<file path="src/rtl/core_pkg.sv">
// Shared constants and types for the RV32 front-end pipeline.
package core_pkg;

  localparam int unsigned XLEN = 32;
  localparam logic [XLEN-1:0] PC_STEP = 32'd4;

  // Bubble encoding; downstream hazard logic treats all-zero as a no-op.
  localparam logic [XLEN-1:0] NOP_IR = 32'h0000_0000;

  // Interlock phase; 2'b11 is unreachable and recovers to IDLE.
  typedef enum logic [1:0] {
    IDLE  = 2'b00,
    HOLD1 = 2'b01,
    HOLD2 = 2'b10
  } stall_state_t;

endpackage

</file>
<file path="src/rtl/fetch_pipe_ctrl_stall_seq.sv">
// Interlock phase counter: every load-use interlock spans exactly two bubble cycles.
module stall_seq
  import core_pkg::*;
(
  input  logic       clk,
  input  logic       rst,
  input  logic       stall,
  input  logic       flush,
  output logic [1:0] stall_counter
);

  stall_state_t state_q, state_d;

  // State register.
  always_ff @(posedge clk or posedge rst) begin
    if (rst) begin
      state_q <= IDLE;
    end else begin
      state_q <= state_d;
    end
  end

  // Next-state: a redirect aborts any interlock in progress.
  always_comb begin
    state_d = IDLE;
    if (flush) begin
      state_d = IDLE;
    end else begin
      unique case (state_q)
        IDLE:    state_d = stall ? HOLD1 : IDLE;
        HOLD1:   state_d = HOLD2;
        // A fresh hazard here cannot really occur (bubble in ID/EX) but is handled anyway.
        HOLD2:   state_d = stall ? HOLD1 : IDLE;
        default: state_d = IDLE;
      endcase
    end
  end

  // Output: the counter is the registered state itself.
  always_comb begin
    stall_counter = state_q;
  end

endmodule

</file>
<file path="src/rtl/fetch_pipe_ctrl.sv">
// Front-end pipeline control: PC, IF/ID register and the instruction half of ID/EX.
module fetch_pipe_ctrl
  import core_pkg::*;
#(
  parameter logic [XLEN-1:0] RESET_PC = 32'h0000_0000,
  parameter logic [XLEN-1:0] NOP_IR   = core_pkg::NOP_IR
) (
  input  logic            clk,
  input  logic            rst,
  input  logic            stall,
  input  logic [XLEN-1:0] imem_rdata,
  input  logic            branch_taken,
  input  logic [XLEN-1:0] branch_target,
  output logic [XLEN-1:0] pc,
  output logic [XLEN-1:0] if_id_ir,
  output logic [XLEN-1:0] if_id_pc,
  output logic [XLEN-1:0] id_ex_ir,
  output logic [XLEN-1:0] id_ex_pc,
  output logic [1:0]      stall_counter
);

  // Pipeline registers; redirect has priority over interlock.
  always_ff @(posedge clk or posedge rst) begin
    if (rst) begin
      pc       <= RESET_PC;
      if_id_ir <= NOP_IR;
      if_id_pc <= '0;
      id_ex_ir <= NOP_IR;
      id_ex_pc <= '0;
    end else if (branch_taken) begin
      // Low bits dropped silently; misalignment is not trapped here.
      pc       <= {branch_target[XLEN-1:2], 2'b00};
      if_id_ir <= NOP_IR;
      if_id_pc <= '0;
      id_ex_ir <= NOP_IR;
      id_ex_pc <= '0;
    end else if (stall) begin
      // Hold fetch and IF/ID, inject a bubble into ID/EX.
      id_ex_ir <= NOP_IR;
      id_ex_pc <= '0;
    end else begin
      pc       <= pc + PC_STEP;
      if_id_ir <= imem_rdata;
      if_id_pc <= pc;
      id_ex_ir <= if_id_ir;
      id_ex_pc <= if_id_pc;
    end
  end

  stall_seq u_stall_seq (
    .clk           (clk),
    .rst           (rst),
    .stall         (stall),
    .flush         (branch_taken),
    .stall_counter (stall_counter)
  );

endmodule

</file>
<file path="config.mk">
export PLATFORM = ihp-sg13g2
export DESIGN_NAME = fetch_pipe_ctrl
export DESIGN_NICKNAME = d
export VERILOG_FILES = /design/src/rtl/core_pkg.sv /design/src/rtl/fetch_pipe_ctrl_stall_seq.sv /design/src/rtl/fetch_pipe_ctrl.sv
export SDC_FILE = /design/constraint.sdc
export NUM_CORES = 1
export LEC_CHECK = 0
export BUFFER_PORTS_ARGS = -buffer_cell sg13g2_buf_2
export CORE_MARGIN = 30
export CORE_UTILIZATION = 40
export CTS_BUF_LIST = sg13g2_buf_4
export CTS_CLUSTER_SIZE = 6
export DETAILED_ROUTE_END_ITERATION = 6
export HOLD_SLACK_MARGIN = 0.06
export PLACE_DENSITY_LB_ADDON = 0.12
export SLEW_MARGIN = 20
export SYNTH_ARGS = -nofsm -noshare
export SYNTH_HDL_FRONTEND = slang
export SYNTH_HIERARCHICAL = 1
export SYNTH_SLANG_ARGS = --single-unit
export TNS_END_PERCENT = 30
</file>
<file path="constraint.sdc">
create_clock -name clk -period 4.9 [get_ports clk]
set_clock_uncertainty 0.15 [all_clocks]
set_input_delay 0.98 -clock clk [delete_from_list [all_inputs] [get_ports clk]]
set_output_delay 0.98 -clock clk [all_outputs]
set_load 0.02 [all_outputs]
</file>
# After elaboration in Yosys (flattened, before gate mapping)
# Index checks and enable logic that the tools add are counted.
# word_totals
register_bits	162
output_inout_bits	162
elab_cells	25
# classes
add_sub_neg	1
eq_ne	3
muxes	13
n_reduce_logical	2
# ops
operator	n
32-bit two-way mux	10
32-bit by 3-bit adder with 32-bit output (second input constant)	1
2-bit one-hot mux with 2 select lines	1
2-bit by 1-bit == test with 1-bit output (second input constant)	1
2-bit == test (second input constant)	1
2-bit zero test	1
2-bit two-way mux	1
2-bit by 1-bit != test with 1-bit output (second input constant)	1
2-bit OR reduction	1
1-bit two-way mux	1

# Depth between registers and ports, before layout
# Gate-level depths: netlist (run 1).
# logic_depth
depth_word	4
depth_mapped	7

# Cells and area by module
# The synthesis (run 1) kept the hierarchy.
# by_module_without_submodules
mod	instances	cells_each	area_each_um2	seq_area_each_um2
fetch_pipe_ctrl	1	593	11523.3	7642.3
stall_seq	1	7	154.2	98.0

# Worst setup path before layout (run 1)
# OpenSTA, ideal clock, no wires.
# synth_path
path_type	input port to flip-flop
start	in stall
end	reg pc[11]
setup_time_ns	0.128
t_arrival_ns	1.802
required_ns	4.622
path_slack_ns	2.820
path_stages	7
path_buffers	2
path_cell_list	buf_2 > nand2b_2 > nor3_2 > buf_8 > nand3_1 > xor2_1 > o21ai_1
# synth_between
elab_chain_cells	1
# synth_lines
item	line	text
start: declaration	fetch_pipe_ctrl.sv:10	input logic stall,
2-bit by 1-bit != test with 1-bit output (no line)	--	
end signal: assignment	fetch_pipe_ctrl.sv:32	pc <= {branch_target[XLEN-1:2], 2'b00};
end signal: assignment	fetch_pipe_ctrl.sv:42	pc <= pc + PC_STEP;
end: declaration	fetch_pipe_ctrl.sv:14	output logic [XLEN-1:0] pc,
# Every way passes these cells.
# A chain may end at the register's enable or synchronous reset.

# Worst setup path after layout (run 1)
# layout_path
start	in stall
end	reg id_ex_pc[17]
# layout_between
elab_chain_cells	2
# layout_lines
item	line	text
32-bit two-way mux	fetch_pipe_ctrl.sv:37	end else if (stall) begin
32-bit two-way mux	fetch_pipe_ctrl.sv:30	end else if (branch_taken) begin
end signal: assignment	fetch_pipe_ctrl.sv:46	id_ex_pc <= if_id_pc;
end: declaration	fetch_pipe_ctrl.sv:18	output logic [XLEN-1:0] id_ex_pc,
# Every way passes these cells.

==> out/metrics.sh, run 1 <==
CTS_TREE='built'
CRITPATHLAUNCHTYPE='input port'
DEPTH_OF_THE_WORST_HOLD_TIMING_PATH=1
CRIT_FANOUT=8
TAPCELL.INSERTED=0
TOTAL_POWER_uW=2745
SYNTH_LARGEST_AREA_CELL='dfrbpq_1'
STATUS='complete, but fails checks'
WORST_PIN_SLEW_PS=566.1
WORST_HOLD_PATH_TYPE='register to register'
PLACE.GP.CONGESTION=0.5876
CLOCK_LATENCY_PS=390
INITIAL_CORE_UTIL=0.4029
CORE.ROWCOUNT=45
REMAINING_DRC_ERRORS=0
SYN_AREA_PER_CELL_UM2=19.46
INTERNAL-POWER_uW=2258
PWR-SHARE-CLK=0.249
YS_SEQ_AREA_FRAC=0.6628
FAILING_CHECKS='max-fanout violations'
TOP_LAYER_USED='Metal4'
H-TREE-DEPTH=5
WIRELENGTH_UM=29150
YS_DOMINANT_REG_CELL='dfrbpq_1'
DRT-METAL2-WL_UM=15090
ANTENNA_VIOLATIONS_BEFORE_REPAIR=0
CTSHOLDBUFFERS=0
PLACED_CELLS=856
INITIAL_DRC_COUNT=198
BOUNDARYPINS=230
WORST-ENDPOINT-ARRIVAL_PS=2330
HOLD_VIOL=0
VIA_PER_INST=5.567
ROUTE.METAL4.WL_UM=151
AREA_ENCLOSED_BY_THE_DIE_BOUNDARY_MM2=0.05330
SYNTH_SEQ_CELLS=158
SYNTH_SIMPLE_GATE_AREA_SHARE=0.1897
WORST_VDD_RAIL_IR_DROP_V=0.002866
SYNTH_COMPOUND_AREA_FRAC=0.06914
POSTSYNTHCELLCOUNT=600
FIN_SETUP_TNS_PS=0
SETUP_VIOL=0
DP.FINAL_HPWL_UM=23650
DOMINANT_COMBINATIONAL_CELL_FAMILY_BY_AREA_AFTER_SYNTHESIS='simple AND/OR/NAND/NOR gates'
TRITONCTS_NUM_SINKS=158
COUNT_OF_PLACED_STANDARD_CELLS_IN_THE_FINAL_LAYOUT_FILLERS_LEFT_OUT=907
OVERFLOW=0
COMBPWRFRAC=0.078
SEQ_POWER_SHARE=0.673
GRT_PASS1_WL_UM=42650
IO_PORT_BUFS=225
CAP_VIOLATIONS=0
MAX_CLOCK_FREQ_MHz=452.0
DETAIL_ROUTE.WL_PER_CELL_UM=32.13
PIN_COUNT_OF_THE_BIGGEST_NET_ENTERING_GLOBAL_ROUTING=17
SYNTH_CELL_TYPES=30
FINAL_PERIOD_MINUS_WORST_SETUP_SLACK_PS=2212
FANOUT_VIOLATIONS=1
CRIT_PATH_CAPTURE_TYPE='register'
POST_ROUTE_CELLS_DRIVE_ABOVE_1_SHARE=0.3120
TRACK_USAGE=0.07179
FF_LATCH_AREA_MM2=0.007740
CTS.PATH.MAX_BUFFERS=3
POST_CTS_RESIZE_COUNT=0
SYNTHTOPCELLSBYAREA='dfrbpq_1, nand2_1, and2_1, a21oi_1, buf_1'
DRV_SLEW=0
POWER_DENSITY_mW_PER_MM2=187.7
FIRST_GLOBAL_VIAS=5357
LEAKAGE_POWER_SUMMED_OVER_ALL_CELLS_uW=0.9716
MULTI_INPUT_AREA_MM2=0.003513
DRT_PASS1_ITERATIONS=4
SWSHARE=0.1768
SYN-CELL-AREA_MM2=0.01168
FIN_CRIT_SH=0.4515
PATH_CLK_SLEW_PS=40
WORST_SLEW_MARGIN_REL=0.7742
CP_DATA_REQUIRED_TIME_PS=5020
POST_SYNTH_MUX_AREA_SHARE=0.004661
AREA_DELTA_SYNTH_FINAL_PCT=25.23
ANTENNA_VIOLATING_NETS_POST_ROUTE=0
TIMING.SETUP.CRITICAL_PATH_CLASS='input port to register'
NUMBER_OF_POST_CTS_SETUP_REPAIR_BUFFERS=0
XOR_AND_XNOR_AREA_SHARE_AFTER_SYNTHESIS=0.03729
FINALNETCOUNT=975
DIE_W_UM=230.9
CLOCK_TREE.ROOT_CELL='buf_4'
NUM_VIAS=5049
VERT_DIE_DIM_UM=230.9
NUMCTSBUFFERS=49
UNREPAIRED_SETUP_ENDPOINTS_AFTER_GLOBAL_ROUTING='no'
YOSYSWARNINGS=4
SYNTH_TOP_AREA_SHARE=0.6628
WL_METAL3_UM=13910
REG2REGPATHDEPTH=7
DIODES=0
SWITCHINGPOWER_uW=485.3
FILLERS=1690
CORE_AREA_MM2=0.02899
-- cell usage after synthesis, types with 2 or more instances --
master / n
nor2_1: 5
nor4_1: 2
xnor2_1: 11
nand3_1: 10
o21ai_1: 27
dfrbpq_1: 158
xor2_1: 19
nor3_2: 3
and2_1: 67
mux2_1: 3
buf_1: 40
buf_8: 2
nand2_1: 155
a21oi_1: 62
nor3_1: 3
and3_1: 3
nand4_1: 11
inv_1: 7
-- cells in the final DEF (no fill, tap or decap), types with 2 or more instances in the layout --
master / n
and2_1: 67
buf_1: 74
nor2_1: 5
nand2_1: 155
tielo: 2
xnor2_1: 11
nor3_1: 3
a21oi_1: 62
mux2_1: 3
buf_4: 49
inv_1: 9
dfrbpq_1: 158
nand3_1: 10
o21ai_1: 27
nor4_1: 2
and3_1: 3
buf_2: 225
nand4_1: 11
nor3_2: 3
xor2_1: 19
-- cell families after synthesis --
group	after synthesis
and+or+nand+nor	266
muxes	3
AOI/OAI and AO/OA	89
other	1
xor gates and xnor gates	30
buffers and inverters	53
DFF	158
-- metal layers --
| metal | GRT usage | vias up |
|---|---|---|
| Metal1 | - | 2686 |
| Metal2 | 0.1698 | 2344 |
| Metal3 | 0.1221 | 19 |
| Metal4 | 0 | 0 |
| Metal5 | 0 | - |
-- power by group through the flow --
| stage | clock (uW) | sequential, uW | combinational (uW) |
|---|---|---|---|
| floorplan | 0 | 1900 | 78.6 |
| global placement | 0 | 1870 | 215 |
| detailed placement | 0 | 1870 | 217 |
| CTS | 699 | 1850 | 218 |
| global route | 754 | 1850 | 234 |
| finish | 684 | 1850 | 213 |
-- worst max-delay path, cell delays in order --
cell and delay [ps]:
buf_2 110, buf_1 170, nor2_1 480, buf_1 280, buf_1 200, and2_1 120
-- area by class of cell --
type	count	share of cell area
tie cells	2	0.0009926
multi-input cells	388	0.2402
clock inverters	2	0.0007444
inverters	9	0.003846
clock buffers	49	0.04864
repair buffers	299	0.1763
flip-flops and latches	158	0.5293
-- final timing paths --
kind,from,endpoint,slack (ps)
worst max-delay path,stall,id_ex_pc[17]$_DFF_PP0_,2690
min in group asynchronous,rst,u_stall_seq/stall_counter[1]$_DFF_PP0_,660
worst max register to register,pc[5]$_DFFE_PP0P_,pc[27]$_DFFE_PP0P_,3120
worst min-delay path,u_stall_seq/stall_counter[1]$_DFF_PP0_,u_stall_seq/stall_counter[1]$_DFF_PP0_,120
worst min register to register,u_stall_seq/stall_counter[1]$_DFF_PP0_,u_stall_seq/stall_counter[1]$_DFF_PP0_,120
max in group asynchronous,rst,id_ex_pc[8]$_DFF_PP0_,2740
-- state kept, by name, summed over array words and instances (netlist names) --
name	cells
id_ex_ir	32
id_ex_pc	31
if_id_ir	32
if_id_pc	31
pc	30
u_stall_seq/stall_counter	2
-- stage by stage --
step                      setup slack, ps  hold WS [ps]  instance area (um2)    util
after detailed placement             2258         110.8                13900  0.4796
final                                2688         121.5                14620  0.5045
after CTS                            2632         122.6                14620  0.5045
after global routing                 2528         135.6                14620  0.5045
after floorplan                     905.9         160.7                11680       -
after global placement               2283         102.3                13900  0.4796
No activity file was read; power rests on OpenSTA's default activity.
==> run 2, diff against run 1 <==
==> constraint.sdc (replaced) <==
create_clock -name clk -period 2 [get_ports clk]
set_clock_uncertainty 0.15 [all_clocks]
set_input_delay 0.4 -clock clk [delete_from_list [all_inputs] [get_ports clk]]
set_output_delay 0.4 -clock clk [all_outputs]
set_load 0.02 [all_outputs]
==> run 2 against run 1 <==
Compared with the run above: the run still ends with max-fanout violations unresolved; design area rose by 8.1%; worst hold slack worse by 1.4 ps; sequential power up 140%; clock power up 140%; power rose by 150%; register-to-register slack lost 2800 ps; utilization grew 4.1 points; non-clock buffer count up 74; final cell count rose by 8.2%; critical path depth unchanged; first-iteration DRC count decreased by 21%; largest cell class unchanged.
==> out/metrics.sh, run 2 (same netlist as run 1, synthesis figures left out) <==
WORST-PATH-BUF-INV=1  # -3
DRT-METAL2-WL_UM=15830  # +4.9%
LEAKAGE_POWER_SUMMED_OVER_ALL_CELLS_uW=0.9246  # -4.8%
CLOCK_TREE.ROOT_CELL='buf_4'
WORST_HOLD_SLACK_PS=120.1  # -1.372 ps
TAPCELL.INSERTED=0  # unchanged
AREA_DELTA_SYNTH_FINAL_PCT=35.32
WIRELENGTH_UM=29730  # +2.0%
IO_PORT_BUFS=225  # unchanged
WORST_SLEW_MARGIN_REL=0.8564  # +0.08216
PLACED_CELLS=867  # +1.3%
CTS.PATH.MAX_BUFFERS=3  # unchanged
WORST_VDD_RAIL_IR_DROP_V=0.009499  # +230%
AREA_ENCLOSED_BY_THE_DIE_BOUNDARY_MM2=0.05330  # unchanged
POSTPLACECELLAREA_MM2=0.01405  # +1.1%
CRIT_PATH_CAPTURE_TYPE='register'
UNREPAIRED_SETUP_ENDPOINTS_AFTER_GLOBAL_ROUTING='no'
POST_CTS_RESIZE_COUNT=0  # unchanged
COUNT_OF_PLACED_STANDARD_CELLS_IN_THE_FINAL_LAYOUT_FILLERS_LEFT_OUT=981  # +8.2%
CORE_AREA_MM2=0.02899  # unchanged
CTS_TREE='built'
DRV_SLEW=0  # unchanged
PLACE.GP.CONGESTION=0.5994  # +2.0%
FILLERS=1595  # -5.6%
NUM_VIAS=5316  # +5.3%
CRITICAL-PATH-MAX-STAGE-DELAY_PS=330  # -150 ps
INITIAL_CORE_UTIL=0.4029  # unchanged
DRT_PASS1_ITERATIONS=4  # unchanged
FAILING_CHECKS='max-fanout violations'
ANTENNA_VIOLATIONS_BEFORE_REPAIR=0  # unchanged
WORST-ENDPOINT-ARRIVAL_PS=1760  # -570 ps
CRIT_CHAIN='nand4_1, nor4_2, buf_1, nand4_1, xor2_1, o21ai_1'
FF_LATCH_AREA_MM2=0.007740  # unchanged
CRITPATHLAUNCHTYPE='register'
ANTENNA_VIOLATING_NETS_POST_ROUTE=0  # unchanged
VIA_PER_INST=5.419  # -2.7%
CRIT_FAMILY='simple AND/OR/NAND/NOR gates'
MAX_CLOCK_FREQ_MHz=604.3
DP.FINAL_HPWL_UM=23580  # -0.30%
POST_ROUTE_CELLS_DRIVE_ABOVE_1_SHARE=0.3028  # -0.009265
POWER_DENSITY_mW_PER_MM2=430.2  # +130%
SETUP_VIOL=0  # unchanged
HOLD_VIOL=0  # unchanged
TOTAL_POWER_uW=6798  # +150%
PIN_COUNT_OF_THE_BIGGEST_NET_ENTERING_GLOBAL_ROUTING=17  # unchanged
FIN_SETUP_TNS_PS=0  # unchanged
VERT_DIE_DIM_UM=230.9  # unchanged
INITIAL_DRC_COUNT=156  # -21%
OVERFLOW=0  # unchanged
WL_METAL3_UM=13750  # -1.1%
ROUTE.METAL4.WL_UM=150  # -0.66%
STATUS='complete, but fails checks'
DIODES=0  # unchanged
WORST_PIN_SLEW_PS=360.1  # -206.0 ps
CRIT_FANOUT=7  # -1
FIRST_GLOBAL_VIAS=5705  # +6.5%
DETAIL_ROUTE.WL_PER_CELL_UM=30.31  # -5.7%
CLOCK_LATENCY_PS=380  # about the same
DIE_W_UM=230.9  # unchanged
TRITONCTS_NUM_SINKS=158  # unchanged
CAP_VIOLATIONS=0  # unchanged
TIMING.SETUP.CRITICAL_PATH_CLASS='register to register'
FINAL_PERIOD_MINUS_WORST_SETUP_SLACK_PS=1655
MULTI_INPUT_AREA_MM2=0.003513  # unchanged
CRITPATHSLOWESTCELL='nor4_2'
FANOUT_VIOLATIONS=1  # unchanged
GRT_PASS1_WL_UM=43710  # +2.5%
NUMCTSBUFFERS=49  # unchanged
FINALNETCOUNT=1049  # +7.6%
MOST_FREQUENT_CELLS_IN_THE_LAYOUT='buf_2, dfrbpq_1, nand2_1'
CP_DATA_REQUIRED_TIME_PS=2100  # -2920 ps
CRITPATHMOSTFREQUENTCELL='nand4_1'
FIN_CRIT_SH=0.8274
H-TREE-DEPTH=5  # unchanged
REMAINING_DRC_ERRORS=0  # unchanged
PATH_CLK_SLEW_PS=40  # about the same
BOUNDARYPINS=230  # unchanged
TRACK_USAGE=0.07250  # +0.0007122
STDCELL_AREA_MM2=0.01580  # +8.1%
CORE.ROWCOUNT=45  # unchanged
COMMONEST_NON_FILL_NON_TAP_CELL_IN_THE_LAYOUT='buf_2'
BIGGESTREGSBYFLOPS='id_ex_ir: 32 flops, if_id_ir: 32 flops'
WORST_HOLD_PATH_TYPE='input port to asynchronous set/reset pin'
==> run 2: per-layer routing <==
layer	global-route usage	vias up	part of all wire
Metal3	0.1205	47	0.46
Metal5	0	-	0
Metal2	0.1751	2439	0.53
Metal4	0	0	0.0050
Metal1	-	2830	-
==> run 2: repair_timing <==
action                                 CTS  global route
setup buffers                            0             0
endpoints found under the hold margin   64             0
hold buffers                            63             0
==> run 2: final timing paths <==
kind | to | slack (ps) | depth (start not counted) | from
max | pc[24]$_DFFE_PP0P_ | 350 | 6 | pc[10]$_DFFE_PP0P_
min | u_stall_seq/stall_counter[1]$_DFF_PP0_ | 120 | 2 | rst
max reg2reg | pc[24]$_DFFE_PP0P_ | 350 | 6 | pc[10]$_DFFE_PP0P_
min reg2reg | u_stall_seq/stall_counter[1]$_DFF_PP0_ | 130 | 1 | u_stall_seq/stall_counter[1]$_DFF_PP0_
max in group asynchronous | id_ex_ir[19]$_DFF_PP0_ | 1060 | 5 | rst
min in group clk | u_stall_seq/stall_counter[1]$_DFF_PP0_ | 130 | 1 | u_stall_seq/stall_counter[1]$_DFF_PP0_
==> run 2: cell type report <==
| cell class | count | share of cell area |
|---|---|---|
| clock buffers | 49 | 0.04501 |
| clock inverters | 2 | 0.0006889 |
| inverters | 9 | 0.003904 |
| multi-input cells | 388 | 0.2223 |
| flip-flops and latches | 158 | 0.4898 |
| tie cells | 2 | 0.0009186 |
| repair buffers | 373 | 0.2373 |
==> run 2: power breakdown <==
part	switching, uW	internal, uW
combinational	337	275
clock	760	896
sequential	92.3	4440
total	1190	5610
==> run 2: per-stage QoR <==
| stage | utilization | setup slack, ps |
|---|---|---|
| 6_report | 0.5452 | 345.2 |
| 5_1_grt | 0.5452 | 198.7 |
| 4_1_cts | 0.5452 | 324.6 |
| 3_5_place_dp | 0.4848 | 266.4 |
| 3_3_place_gp | 0.4848 | 289.0 |
| 2_1_floorplan | - | 500.1 |
==> run 2: worst reg2reg max path: cells and delay by family (launching register included) <==
family | cells | stage delay (ps)
buffers and inverters | 1 | 200
XOR/XNOR | 1 | 130
AND/OR/NAND/NOR | 3 | 700
flip-flops | 1 | 260
AO/OA/AOI/OAI | 1 | 90
